`src/rtl/mem_stage.sv`:
```
// mem_stage: single-transaction CPU-to-data-memory access stage.
//
// Accepts one load/store request at a time, range-checks the word index
// against MEM_WORDS, drives a one-cycle memory strobe and holds the
// response until the CPU accepts it.
//
// Build option: define MEM_STAGE_BYTE_EN to enable byte accesses (byte
// loads return the addressed lane zero-extended; byte stores run a
// read-modify-write). Without it, reqByte is ignored and every access is
// a word access.
//
// Ports
//   clk, rst_n          clock, asynchronous active-low reset
//   reqValid/reqReady   request handshake
//   reqWrite, reqByte   1 = store / 1 = byte access
//   reqAddr, reqData    word index (byte address for byte access), store data
//   rspValid/rspReady   response handshake
//   rspData, rspError   load data (0 for stores/errors), out-of-range flag
//   memRead, memWrite   one-cycle memory strobes
//   location, value     memory word index and write data
//   memOut              combinational memory read data
//
// state   | meaning
// IDLE    | ready for a request
// ACCESS  | word access / byte load strobe cycle
// RMW_RD  | byte store: read the containing word
// RMW_WR  | byte store: write the merged word back
// RESP    | response held until rspReady
module mem_stage #(
    parameter int MEM_WORDS = 256
) (
    input  logic        clk,
    input  logic        rst_n,
    input  logic        reqValid,
    output logic        reqReady,
    input  logic        reqWrite,
    input  logic        reqByte,
    input  logic [31:0] reqAddr,
    input  logic [31:0] reqData,
    output logic        rspValid,
    input  logic        rspReady,
    output logic [31:0] rspData,
    output logic        rspError,
    output logic        memRead,
    output logic        memWrite,
    output logic [31:0] location,
    output logic [31:0] value,
    input  logic [31:0] memOut
);

`ifdef MEM_STAGE_BYTE_EN
    typedef enum logic [2:0] {IDLE, ACCESS, RMW_RD, RMW_WR, RESP} state_t;
`else
    typedef enum logic [2:0] {IDLE, ACCESS, RESP} state_t;
`endif

    state_t      state_q, state_d;
    logic        wr_q, byte_q;
    logic [31:0] addr_q, data_q;
    logic [31:0] rsp_data_q, location_q, value_q;
    logic        rsp_error_q;

    logic        eff_byte;
    logic [31:0] req_index;
    logic        out_of_range;
    logic [31:0] load_word;

`ifdef MEM_STAGE_BYTE_EN
    logic [7:0] lane_byte;

    function automatic logic [31:0] merge_lane(input logic [31:0] w,
                                               input logic [1:0]  lane,
                                               input logic [7:0]  b);
        logic [31:0] r;
        r = w;
        case (lane)
            2'd0: r[7:0]   = b;
            2'd1: r[15:8]  = b;
            2'd2: r[23:16] = b;
            default: r[31:24] = b;
        endcase
        return r;
    endfunction

    assign eff_byte = reqByte;

    always_comb begin
        lane_byte = memOut[7:0];
        case (addr_q[1:0])
            2'd1: lane_byte = memOut[15:8];
            2'd2: lane_byte = memOut[23:16];
            2'd3: lane_byte = memOut[31:24];
            default: lane_byte = memOut[7:0];
        endcase
    end

    assign load_word = byte_q ? {24'h0, lane_byte} : memOut;
`else
    assign eff_byte  = 1'b0;
    assign load_word = memOut;
`endif

    // Fields only partly consumed depending on the build option.
    logic unused_req;
    assign unused_req = ^{reqByte, byte_q, addr_q};

    assign req_index    = eff_byte ? {2'b00, reqAddr[31:2]} : reqAddr;
    assign out_of_range = (req_index >= 32'(MEM_WORDS));

    always_ff @(posedge clk or negedge rst_n) begin
        if (!rst_n) state_q <= IDLE;
        else        state_q <= state_d;
    end

    always_comb begin
        state_d  = state_q;
        reqReady = 1'b0;
        rspValid = 1'b0;
        memRead  = 1'b0;
        memWrite = 1'b0;
        case (state_q)
            IDLE: begin
                reqReady = 1'b1;
                if (reqValid) begin
                    if (out_of_range) state_d = RESP;
`ifdef MEM_STAGE_BYTE_EN
                    else if (reqByte && reqWrite) state_d = RMW_RD;
`endif
                    else state_d = ACCESS;
                end
            end
            ACCESS: begin
                memRead  = !wr_q;
                memWrite = wr_q;
                state_d  = RESP;
            end
`ifdef MEM_STAGE_BYTE_EN
            RMW_RD: begin
                memRead = 1'b1;
                state_d = RMW_WR;
            end
            RMW_WR: begin
                memWrite = 1'b1;
                state_d  = RESP;
            end
`endif
            RESP: begin
                rspValid = 1'b1;
                if (rspReady) state_d = IDLE;
            end
            default: state_d = IDLE;
        endcase
    end

    // location/value are loaded ahead of the strobe so they are stable for
    // the whole strobe cycle, and otherwise hold their last driven value.
    always_ff @(posedge clk or negedge rst_n) begin
        if (!rst_n) begin
            wr_q        <= 1'b0;
            byte_q      <= 1'b0;
            addr_q      <= '0;
            data_q      <= '0;
            rsp_data_q  <= '0;
            rsp_error_q <= 1'b0;
            location_q  <= '0;
            value_q     <= '0;
        end else begin
            case (state_q)
                IDLE: begin
                    if (reqValid) begin
                        wr_q        <= reqWrite;
                        byte_q      <= eff_byte;
                        addr_q      <= reqAddr;
                        data_q      <= reqData;
                        rsp_data_q  <= '0;
                        rsp_error_q <= out_of_range;
                        if (!out_of_range) begin
                            location_q <= req_index;
                            if (reqWrite && !eff_byte) value_q <= reqData;
                        end
                    end
                end
                ACCESS: begin
                    if (!wr_q) rsp_data_q <= load_word;
                end
`ifdef MEM_STAGE_BYTE_EN
                RMW_RD: begin
                    value_q <= merge_lane(memOut, addr_q[1:0], data_q[7:0]);
                end
`endif
                RESP: begin
                    if (rspReady) rsp_error_q <= 1'b0;
                end
                default: ;
            endcase
        end
    end

    assign rspData  = rsp_data_q;
    assign rspError = rsp_error_q;
    assign location = location_q;
    assign value    = value_q;

endmodule

```
`config.mk`:
```
export PLATFORM = ihp-sg13g2
export DESIGN_NAME = mem_stage
export DESIGN_NICKNAME = d
export VERILOG_FILES = /design/src/rtl/mem_stage.sv
export SDC_FILE = /design/constraint.sdc
export NUM_CORES = 1
export LEC_CHECK = 0
export BUFFER_PORTS_ARGS = -buffer_cell sg13g2_buf_2
export CAP_MARGIN = 40
export CORE_ASPECT_RATIO = 0.8
export CORE_MARGIN = 24
export CORE_UTILIZATION = 51
export CTS_CLUSTER_SIZE = 4
export DETAILED_ROUTE_END_ITERATION = 7
export HOLD_SLACK_MARGIN = 0.1
export PLACE_DENSITY = 0.9
export SKIP_CTS_REPAIR_TIMING = 1
export SLEW_MARGIN = 10
export SYNTH_ARGS = -nofsm -noshare
export SYNTH_HDL_FRONTEND = slang
export SYNTH_SLANG_ARGS = --single-unit
```
`constraint.sdc`:
```
create_clock -name clk -period 3.7 [get_ports clk]
set_input_delay 0.74 -clock clk [delete_from_list [all_inputs] [get_ports clk]]
set_output_delay 0.74 -clock clk [all_outputs]
set_load 0.02 [all_outputs]
```
# Yosys cells after proc, flatten, opt, wreduce, memory -nomap -nowiden
# Index checks and enable logic that the tools add are counted.
word_totals:
  register_bits: 101
  input_bits: 102
  output_inout_bits: 101
  elab_cells: 37
op_classes:
  magnitude_cmp: 1
  eq_ne: 5
  mux: 14
  bitwise: 1
  reduce_logical: 10
ops:
  columns: ["cell", "count"]
  rows:
  - ["32-bit two-way mux", 2]
  - ["32-bit case mux with 2 select lines", 1]
  - ["32-bit by 9-bit greater-or-equal comparator with 1-bit output, second input constant", 1]
  - ["3-bit case mux with 3 select lines", 1]
  - ["3-bit AND reduction", 3]
  - ["1-bit two-way mux", 6]
  - ["3-bit two-way mux", 2]
  - ["2-bit != test, second input constant", 3]
  - ["2-bit AND reduction", 2]
  - ["4-bit AND reduction", 1]
  - ["2-bit nonzero test", 2]
  - ["3-bit by 1-bit equality test with 1-bit output, second input constant", 1]
  - ["3-bit by 2-bit equality test with 1-bit output, second input constant", 1]
  - ["3-bit zero test", 1]
  - ["2-bit two-way mux", 1]
  - ["1-bit case mux with 2 select lines", 1]
  - ["1-bit zero test", 1]
  - ["1-bit inverter", 1]

# Logic depth before layout (Yosys ltp)
# Gate-level depths: netlist of the first run.
logic_depth:
  ltp_word: 4
  mapped_depth: 6
  depth_no_buf: 4

# Worst setup path after synthesis of the first run
# Ideal clock, no wire load.
synth_path:
  path_type: "input -> register"
  start: "in reqAddr[20]"
  end: "reg value_q[0] (netlist: value[0])"
  setup_ns: 0.122
  arrival_ns: 1.802
  required_time_ns: 3.578
  path_slack_ns: 1.776
  cell_stages: 5
  n_path_buf: 1
  path_cell_list: "nor4_2 > nand4_1 > nor4_2 > buf_8 > mux2_1"
synth_between:
  elab_chain_len: 3
synth_rtl:
  columns: ["element", "line", "rtl"]
  rows:
  - ["start, declared", "38", "input logic [31:0] reqAddr,"]
  - ["32-bit by 9-bit greater-or-equal comparator with 1-bit output", "108", "assign out_of_range = (req_index >= 32'(MEM_WORDS));"]
  - ["1-bit inverter (no source line)", null, null]
  - ["4-bit AND reduction (no source line)", null, null]
  - ["end signal, assigned", "179", "if (reqWrite && !eff_byte) value_q <= reqData;"]
  - ["end, declared", "60", "logic [31:0] rsp_data_q, location_q, value_q;"]
# Every way passes these cells.
# A chain may end at the register's enable or synchronous reset.

# Worst setup path after layout of the first run
layout_path:
  start: "in reqAddr[20]"
  end: "reg value_q[2] (netlist: value[2])"
# The elaborated chain is that of the path after synthesis.

==> impl_metrics.tcl, run 1 <==
set metrics [dict create \
    period_minus_slack_ns 1.99 \
    remaining_drc_errors 0 \
    cts_tree "built" \
    coreArea_mm2 0.0133 \
    fin_util 0.704 \
    drv_fanout 1 \
    p_per_area_mw_per_mm2 229 \
    start_util 0.525 \
    route.metal3.wl_um 7400 \
    hold_depth 1 \
    die_width_um 179 \
    die_h_um 153 \
    hold_viol_final 0 \
    avgSynthCellArea_um2 26.1 \
    skew_ns 0.00477 \
    reg2reg_from "state_q[0]" \
    ys_warn_count 1 \
    status "finished with violations" \
    cts_max_path_buffers 2 \
    firstDrtPassIters 4 \
    drt_first_iter_violations 173 \
    period_share 0.538 \
    critPathRequiredTime_ns 3.91 \
    instances_no_fill 519 \
    synth_ff_type "dfrbpq_1" \
    grt_overflow 0 \
    clk_pin_slew_ns 0.03 \
    synth_area_mm2 0.00700 \
    worstReg2RegEnd "value[2]" \
    synth.most_common_cell "dfrbpq_1" \
    avgViaCountPerCell 5.36 \
    synthTopCellsByArea "dfrbpq_1 70%, mux2_1 9.9%, a21o_1 5.8%" \
    yosysTopAreaCell "dfrbpq_1" \
    crit_arrival_ns 2.20 \
    grt_pass1_vias 3118 \
    area_growth_pct 34.1 \
    r2r_cells 5 \
    grt_usage 0.0816 \
    fmax_mhz 502 \
    ys_ff_latch 100 \
    vias 2784 \
    antenna_left 0 \
    cts-buffers-inserted 17 \
    endpoint_kind "register" \
    min_from "location[29]" \
    finalInstanceArea_mm2 0.00938 \
    post_dp_cell_area_mm2 0.00892 \
    rows 27 \
    grt_setup_unrepaired "false" \
    finalMaxSlewViolations 0 \
    syn_inst 268 \
    grt_max_degree 17 \
    top_layer "Metal4" \
    ys_types 20 \
    irDropWorstVdd_uv 2230 \
    maxSlewHeadroom 0.837 \
    yosysSeqAreaShare 0.700 \
    timing.reg2reg.setup_slack_ns 2.08 \
    worst_pin_slew_ns 0.408 \
    place_congestion 0.607 \
    clock-sinks 100 \
    grt_pass1_wl_um 24200 \
    synth.top_cell.area_share 0.700 \
    cts_root_buf "buf_4" \
    wl_metal2_um 9290 \
    setup_viol 0 \
    ios 203 \
    hold_path_class "register to register" \
    die_area_mm2 0.0273 \
    wl_metal4_um 133 \
    wire_per_inst_um 32.4 \
    port_buffers 201 \
    critPathMaxFanout 8 \
    worstSetupPathType "input pin to register" \
    synth_commonest_cells "100 x dfrbpq_1, 38 x mux2_1, 33 x and2_1, 32 x a21o_1, 28 x nor2b_1" \
    drive_gt1_frac 0.435 \
    violations "max-fanout violations" \
    syn-num-nets 370 \
    whs_endpoint "location[29]" \
    dp_hpwl_um 14100 \
    p_leak_nw 323 \
    tns_ns 0 \
    drt-total-wl_um 16800 \
    dp_cells 490 \
    antenna_found_initial 0 \
    fin_nets 611 \
    h-tree-depth 4 \
    maxCapViolCount 0 \
    taps 0 \
    clk-insertion-delay-late_ns 0.33 \
    n_antenna_cell 0 \
    cp-start-kind "input pin" \
]
==> final cells by class <==
cell class	instances	area [µm²]
multi-input combinational	154	1950
inverter	1	5.44
clock buffer	17	392
fill	561	3950
clock inverter	12	65.3
timing repair buffer	235	2070
sequential	100	4900
==> registers in the layout (all words and copies together), names as in the netlist <==
name and flops:
value 32, rspData 32, wr_q 1, location 32, state_q 2, rspError 1
==> cells by family after synthesis <==
family | count (synthesis) | share of synthesized area
compound gates | 36 | 0.0635
simple gates | 78 | 0.110
flops | 100 | 0.700
buf+inv | 14 | 0.0215
mux | 40 | 0.104
==> placed cells by master, fill, tap and decap left out, types with 2 or more instances in the layout <==
master / n
mux2_2: 2
nor2b_1: 28
buf_8: 16
inv_1: 13
dfrbpq_1: 100
nand2_1: 4
a21o_1: 32
mux2_1: 38
nor4_2: 5
and2_1: 33
buf_2: 201
nor4_1: 2
buf_1: 34
o21ai_1: 3
nor2_1: 2
==> worst max-delay path by stage <==
stage | start | endpoint | slack [ns] | depth (start not counted)
global placement | reqAddr[20] | value[30] | 1.39 | 6
finish | reqAddr[20] | value[2] | 1.71 | 6
floorplan | reqAddr[20] | value[0] | 1.78 | 5
global route | reqAddr[25] | value[2] | 1.56 | 6
CTS | reqAddr[11] | value[2] | 1.68 | 6
detailed placement | reqAddr[11] | value[2] | 1.33 | 6
==> worst max-delay path: stages <==
cell	delay, ns
buf_2	0.06
nor4_2	0.13
nand4_1	0.32
nor4_2	0.42
buf_1	0.31
mux2_1	0.22
==> per-stage QoR <==
step | power (mW) | worst slack (ns) | hold WS [ns]
2_1_floorplan | 1.50 | 1.78 | 0.266
3_3_place_gp | 1.56 | 1.39 | 0.265
3_5_place_dp | 1.56 | 1.33 | 0.266
4_1_cts | 2.16 | 1.68 | 0.276
5_1_grt | 2.20 | 1.56 | 0.285
6_report | 2.14 | 1.71 | 0.273
==> per-layer routing <==
layer	GRT usage	vias up
Metal2	0.208	1260
Metal3	0.126	37
Metal5	0	-
Metal4	0	0
Metal1	-	1487
==> where the power goes <==
group	switching, mW	internal, mW
clock network	0.262	0.336
logic	0.0403	0.0365
registers	0.00270	1.47
total	0.305	1.84
(Power assumes the default switching activity.)
==> run 2, diff against run 1 <==
Settings changed: CORE_UTILIZATION 51 to 42, PLACE_DENSITY 0.9 to 0.79.
Clock period 3.7 ns to 1.8 ns, I/O delays scaled along.
==> run 2 against run 1 <==
Cell area grew 4.7%. Cell count grew 1.3%. Routed wire length grew 2.7%. Global-route usage shrank 0.85 points. Clock-buffer cell count is the same. Sequential power grew 110%. Die area grew 15%. Highest routed layer unchanged. Clock power grew to 3.3 times the previous value. Sequential share of layout area shrank 2.3 points. Largest power group unchanged. Critical path depth shrank 2. The run still ends with max-fanout violations unresolved. Worst setup slack lost 1.4 ns.
==> impl_metrics.tcl, run 2 (synthesis results as in run 1) <==
set metrics [dict create \
    clk_pin_slew_ns 0.03 \
    cts-buffers-inserted 17 \
    grt_max_degree 17 \
    grt_usage 0.0730 \
    ios 203 \
    die_h_um 163 \
    layout_common_cells "206 x buf_2, 100 x dfrbpq_1, 38 x mux2_1" \
    dp_hpwl_um 14500 \
    n_antenna_cell 0 \
    clk-insertion-delay-late_ns 0.29 \
    crit_arrival_ns 1.11 \
    cp_cell_sequence "nor2b_1 -> nor2b_1 -> buf_1 -> buf_2" \
    violations "max-fanout violations" \
    maxSlewHeadroom 0.884 \
    slowest_delay_ns 0.21 \
    drt_first_iter_violations 131 \
    rows 29 \
    grt_pass1_vias 3196 \
    final_common_cell "buf_2" \
    grt_overflow 0 \
    grt_setup_unrepaired "false" \
    antenna_found_initial 0 \
    endpoint_kind "primary output" \
    die_width_um 192 \
    antenna_left 0 \
    coreArea_mm2 0.0158 \
    drv_fanout 1 \
    tns_ns 0 \
    critPathMaxFanout 8 \
    cts_tree "built" \
    period_minus_slack_ns 1.47 \
    firstDrtPassIters 4 \
    remaining_drc_errors 0 \
    taps 0 \
    crit_top_cell "nor2b_1" \
    fin_util 0.622 \
    h-tree-depth 4 \
    maxCapViolCount 0 \
    place_congestion 0.611 \
    status "finished with violations" \
    p_per_area_mw_per_mm2 529 \
    grt_pass1_wl_um 24900 \
    fmax_mhz 683 \
    critPathRequiredTime_ns 1.44 \
    worstSetupPathType "register to primary output" \
    period_share 0.814 \
    die_area_mm2 0.0314 \
    irDropWorstVdd_uv 3970 \
    wire_per_inst_um 32.8 \
    wl_metal2_um 9440 \
    cts_root_buf "buf_8" \
    cts_max_path_buffers 2 \
    route.metal3.wl_um 7790 \
    fin_nets 618 \
    cp-start-kind "register" \
    fillCellCount 773 \
    avgViaCountPerCell 5.31 \
    hold_path_class "input pin to asynchronous set/reset pin" \
    drive_gt1_frac 0.443 \
    worst_pin_slew_ns 0.291 \
    cp_slowest_cell "dfrbpq_1" \
    port_buffers 201 \
    start_util 0.443 \
    hold_viol_final 0 \
    total_power_mw 5.19 \
    wl_metal4_um 44 \
    setup_viol 0 \
    clock-sinks 100 \
    ff_latch_area_mm2 0.00490 \
    area_growth_pct 40.4 \
    vias 2792 \
    multiInputGateArea_mm2 0.00195 \
    skew_ns 0.00409 \
    p_leak_nw 451 \
    finalMaxSlewViolations 0 \
    drt-total-wl_um 17300 \
]
run 2: worst paths after layout:
check / from / to / slack (ns) / depth (start not counted)
worst max-delay path: state_q[0] / memRead / 0.33 / 4
worst min-delay path: rst_n / value[26] / 0.26 / 1
worst max register to register: state_q[0] / location[27] / 0.43 / 6
worst min register to register: location[18] / location[18] / 0.27 / 1
max in group asynchronous: rst_n / location[17] / 0.98 / 3
min in group clk: reqData[2] / value[2] / 0.26 / 2
run 2: stage by stage:
step	setup WS, ns	hold slack [ns]	std cells	cell area, µm²
5_1_grt	0.224	0.227	526	9820
3_3_place_gp	0.113	0.265	497	9000
3_5_place_dp	0.0424	0.266	497	9000
2_1_floorplan	0.256	0.266	268	7000
6_report	0.335	0.258	526	9820
4_1_cts	0.318	0.232	526	9820
run 2: layer usage:
| metal | global-route usage | up-vias | share of wire |
|---|---|---|---|
| Metal5 | 0 | - | 0 |
| Metal4 | 0 | 0 | 0.0025 |
| Metal3 | 0.116 | 13 | 0.45 |
| Metal1 | - | 1508 | - |
| Metal2 | 0.184 | 1271 | 0.55 |
run 2: layout make-up:
class	count	share of cell area
timing repair buffer	242	0.219
clock buffer	17	0.0763
multi-input combinational	154	0.198
clock inverter	12	0.00665
sequential	100	0.499
inverter	1	0.000554
run 2: where the power goes:
part	switching [mW]	internal, mW
Clock	0.655	1.35
Combinational	0.0838	0.0779
Sequential	0.00524	3.02
run 2: worst max-delay path, delay by kind of cell, from the launching register on:
| family | cells | cell delay, ns |
|---|---|---|
| buf+inv | 2 | 0.31 |
| simple gates | 2 | 0.30 |
| flops | 1 | 0.21 |
==> run 3, diff against run 2 <==
Settings changed: ABC_AREA set to 1, CORE_UTILIZATION 42 to 48, PLACE_DENSITY 0.79 to 0.83.
Clock period 1.8 ns to 1.49 ns, I/O delays scaled along.
==> run 3 against run 2 <==
The run still ends with max-fanout violations unresolved. Cell area up 4.7%. Combinational power up 47%. Sequential share of layout area down 2.3 points. Worst setup slack worse by 0.10 ns. Critical path type unchanged.
==> impl_metrics.tcl, run 3 <==
set metrics [dict create \
    antenna_left 0 \
    syn-num-nets 524 \
    fin_nets 774 \
    final_common_cell "buf_2" \
    cts_root_buf "buf_8" \
    syn_inst 422 \
    grt_usage 0.0862 \
    slowest_delay_ns 0.20 \
    layout_common_cells "210 x buf_2, 123 x nand2_1, 100 x dfrbpq_1" \
    synth_commonest_cells "123 x nand2_1, 100 x dfrbpq_1, 43 x nand3_1, 41 x inv_1, 33 x o21ai_1" \
    wire_per_inst_um 28.3 \
    critPathRequiredTime_ns 1.19 \
    wl_metal2_um 11200 \
    cts-buffers-inserted 17 \
    synth_xor_xnor_area_share 0 \
    hold_viol_final 0 \
    taps 0 \
    crit_buf_inv 3 \
    drive_gt1_frac 0.348 \
    rows 29 \
    crit_arrival_ns 0.96 \
    skew_ns 0.00787 \
    worst_pin_slew_ns 0.243 \
    maxCapViolCount 0 \
    drt-total-wl_um 19300 \
    fmax_mhz 795 \
    hold_path_class "input pin to register" \
    grt_pass1_vias 3794 \
    pwr-share-seq 0.576 \
    post-place-ws_ns 0.141 \
    tns_ns 0 \
    p_sw_mw 0.954 \
    path_delay_family "buffers and inverters" \
    clk-insertion-delay-late_ns 0.30 \
    finalMaxSlewViolations 0 \
    synth.top_cell.area_share 0.647 \
    dp_hpwl_um 15900 \
    yosysTopAreaCell "dfrbpq_1" \
    start_util 0.493 \
    h-tree-depth 4 \
    synth_comb_area_leader "simple AND/OR/NAND/NOR gates" \
    period_share 0.845 \
    setup_viol 0 \
    cp_slowest_cell "dfrbpq_1" \
    status "finished with violations" \
    synth_compound_area_frac 0.0436 \
    ys_warn_count 1 \
    drt_first_iter_violations 178 \
    sw_frac_of_total 0.150 \
    cp_cell_sequence "inv_1 -> nor2_1 -> inv_1 -> nor2_1 -> buf_2" \
    place_congestion 0.545 \
    p_leak_nw 394 \
    synth_area_mm2 0.00758 \
    ys_types 20 \
    synth_ff_type "dfrbpq_1" \
    remaining_drc_errors 0 \
    p_int_mw 5.39 \
    cts_tree "built" \
    firstDrtPassIters 4 \
    irDropWorstVdd_uv 9450 \
    p_comb_frac 0.038 \
    holdWs_ns 0.173 \
    wl_metal4_um 622 \
    synth.most_common_cell "nand2_1" \
    p_clk_frac 0.386 \
    top_layer "Metal5" \
    yosysSeqAreaShare 0.647 \
    ys_ff_latch 100 \
    route.metal3.wl_um 7440 \
    coreArea_mm2 0.0154 \
    grt_overflow 0 \
    ios 203 \
    port_buffers 201 \
    yosys.area_share.simple 0.230 \
    violations "max-fanout violations" \
    maxSlewHeadroom 0.903 \
    endpoint_kind "primary output" \
    yosys-mux-area-fraction 0 \
    cts_max_path_buffers 2 \
    cp-start-kind "register" \
    drv_fanout 1 \
    die_width_um 188 \
    synthTopCellsByArea "dfrbpq_1 65%, nand2_1 12%, nand3_1 5.1%" \
    die_area_mm2 0.0302 \
    worstSetupPathType "register to primary output" \
    avgSynthCellArea_um2 18.0 \
    final.setup.worst_slack_ns 0.232 \
    vias 3703 \
    die_h_um 160 \
    grt_pass1_wl_um 29000 \
    period_minus_slack_ns 1.26 \
    area_growth_pct 35.8 \
    clk_pin_slew_ns 0.03 \
    antenna_found_initial 0 \
    n_antenna_cell 0 \
    grt_setup_unrepaired "false" \
    avgViaCountPerCell 5.43 \
    grt_max_degree 17 \
    critPathMaxFanout 3 \
    p_per_area_mw_per_mm2 616 \
    clock-sinks 100 \
]
-- run 3: changes by cell type after synthesis, moves of 19 or more --
cell / previous run / this run
nand2_1: 4 / 123
nand3_1: 1 / 43
inv_1: 1 / 41
mux2_1: 38 / 0
and2_1: 33 / 0
a21o_1: 32 / 1
o21ai_1: 3 / 33
nor2_1: 2 / 21
-- run 3: final timing paths --
path                               from           end  slack, ns  cells after the start
max                          state_q[0]       memRead       0.23                      5
min                          reqData[4]      value[4]       0.17                      3
max reg2reg                  state_q[0]     value[10]       0.33                      7
min reg2reg                location[23]  location[23]       0.27                      1
max in group asynchronous         rst_n    state_q[0]       0.78                      3
min in group asynchronous         rst_n    rspData[9]       0.25                      1
-- run 3: stage by stage --
stage	utilization	power, mW	instance area (µm²)	cells
3_3_place_gp	0.616	3.92	9470	653
6_report	0.669	6.34	10300	682
3_5_place_dp	0.616	3.93	9470	653
4_1_cts	0.669	6.37	10300	682
5_1_grt	0.669	6.50	10300	682
2_1_floorplan	-	3.76	7580	422
-- run 3: layer usage --
metal | up-vias | GRT usage
Metal1 | 1901 | -
Metal4 | 3 | 0.00338
Metal2 | 1723 | 0.237
Metal5 | - | 0
Metal3 | 76 | 0.119
-- run 3: cell type report --
class                   count  area [µm²]
clock buffers              17         749
clock inverters            12        65.3
fillers                   740        5080
inverters                  43         241
multi-input cells         256        2080
flip-flops and latches    100        4900
repair buffers            254        2260
-- run 3: power groups by stage --
stage | Sequential (mW) | Combinational [mW] | Clock, mW
3_5_place_dp | 3.69 | 0.238 | 0
5_1_grt | 3.65 | 0.264 | 2.59
6_report | 3.65 | 0.238 | 2.45
4_1_cts | 3.65 | 0.240 | 2.48
3_3_place_gp | 3.69 | 0.231 | 0
2_1_floorplan | 3.69 | 0.0689 | 0
-- run 3: cell families (layout without fill, tap and decap cells) --
family / count (synthesis) / after routing
DFF: 100 / 100
AOI/OAI and AO/OA: 36 / 36
and+or+nand+nor: 220 / 220
buffers and inverters: 66 / 326
-- run 3: worst register-to-register path, stage by stage, from the launching register on --
cell and delay, ns:
dfrbpq_1 0.20, nor2_2 0.08, nand2_2 0.07, nor2b_2 0.14, buf_2 0.17, buf_1 0.18, nand3_1 0.13, nand2_1 0.07
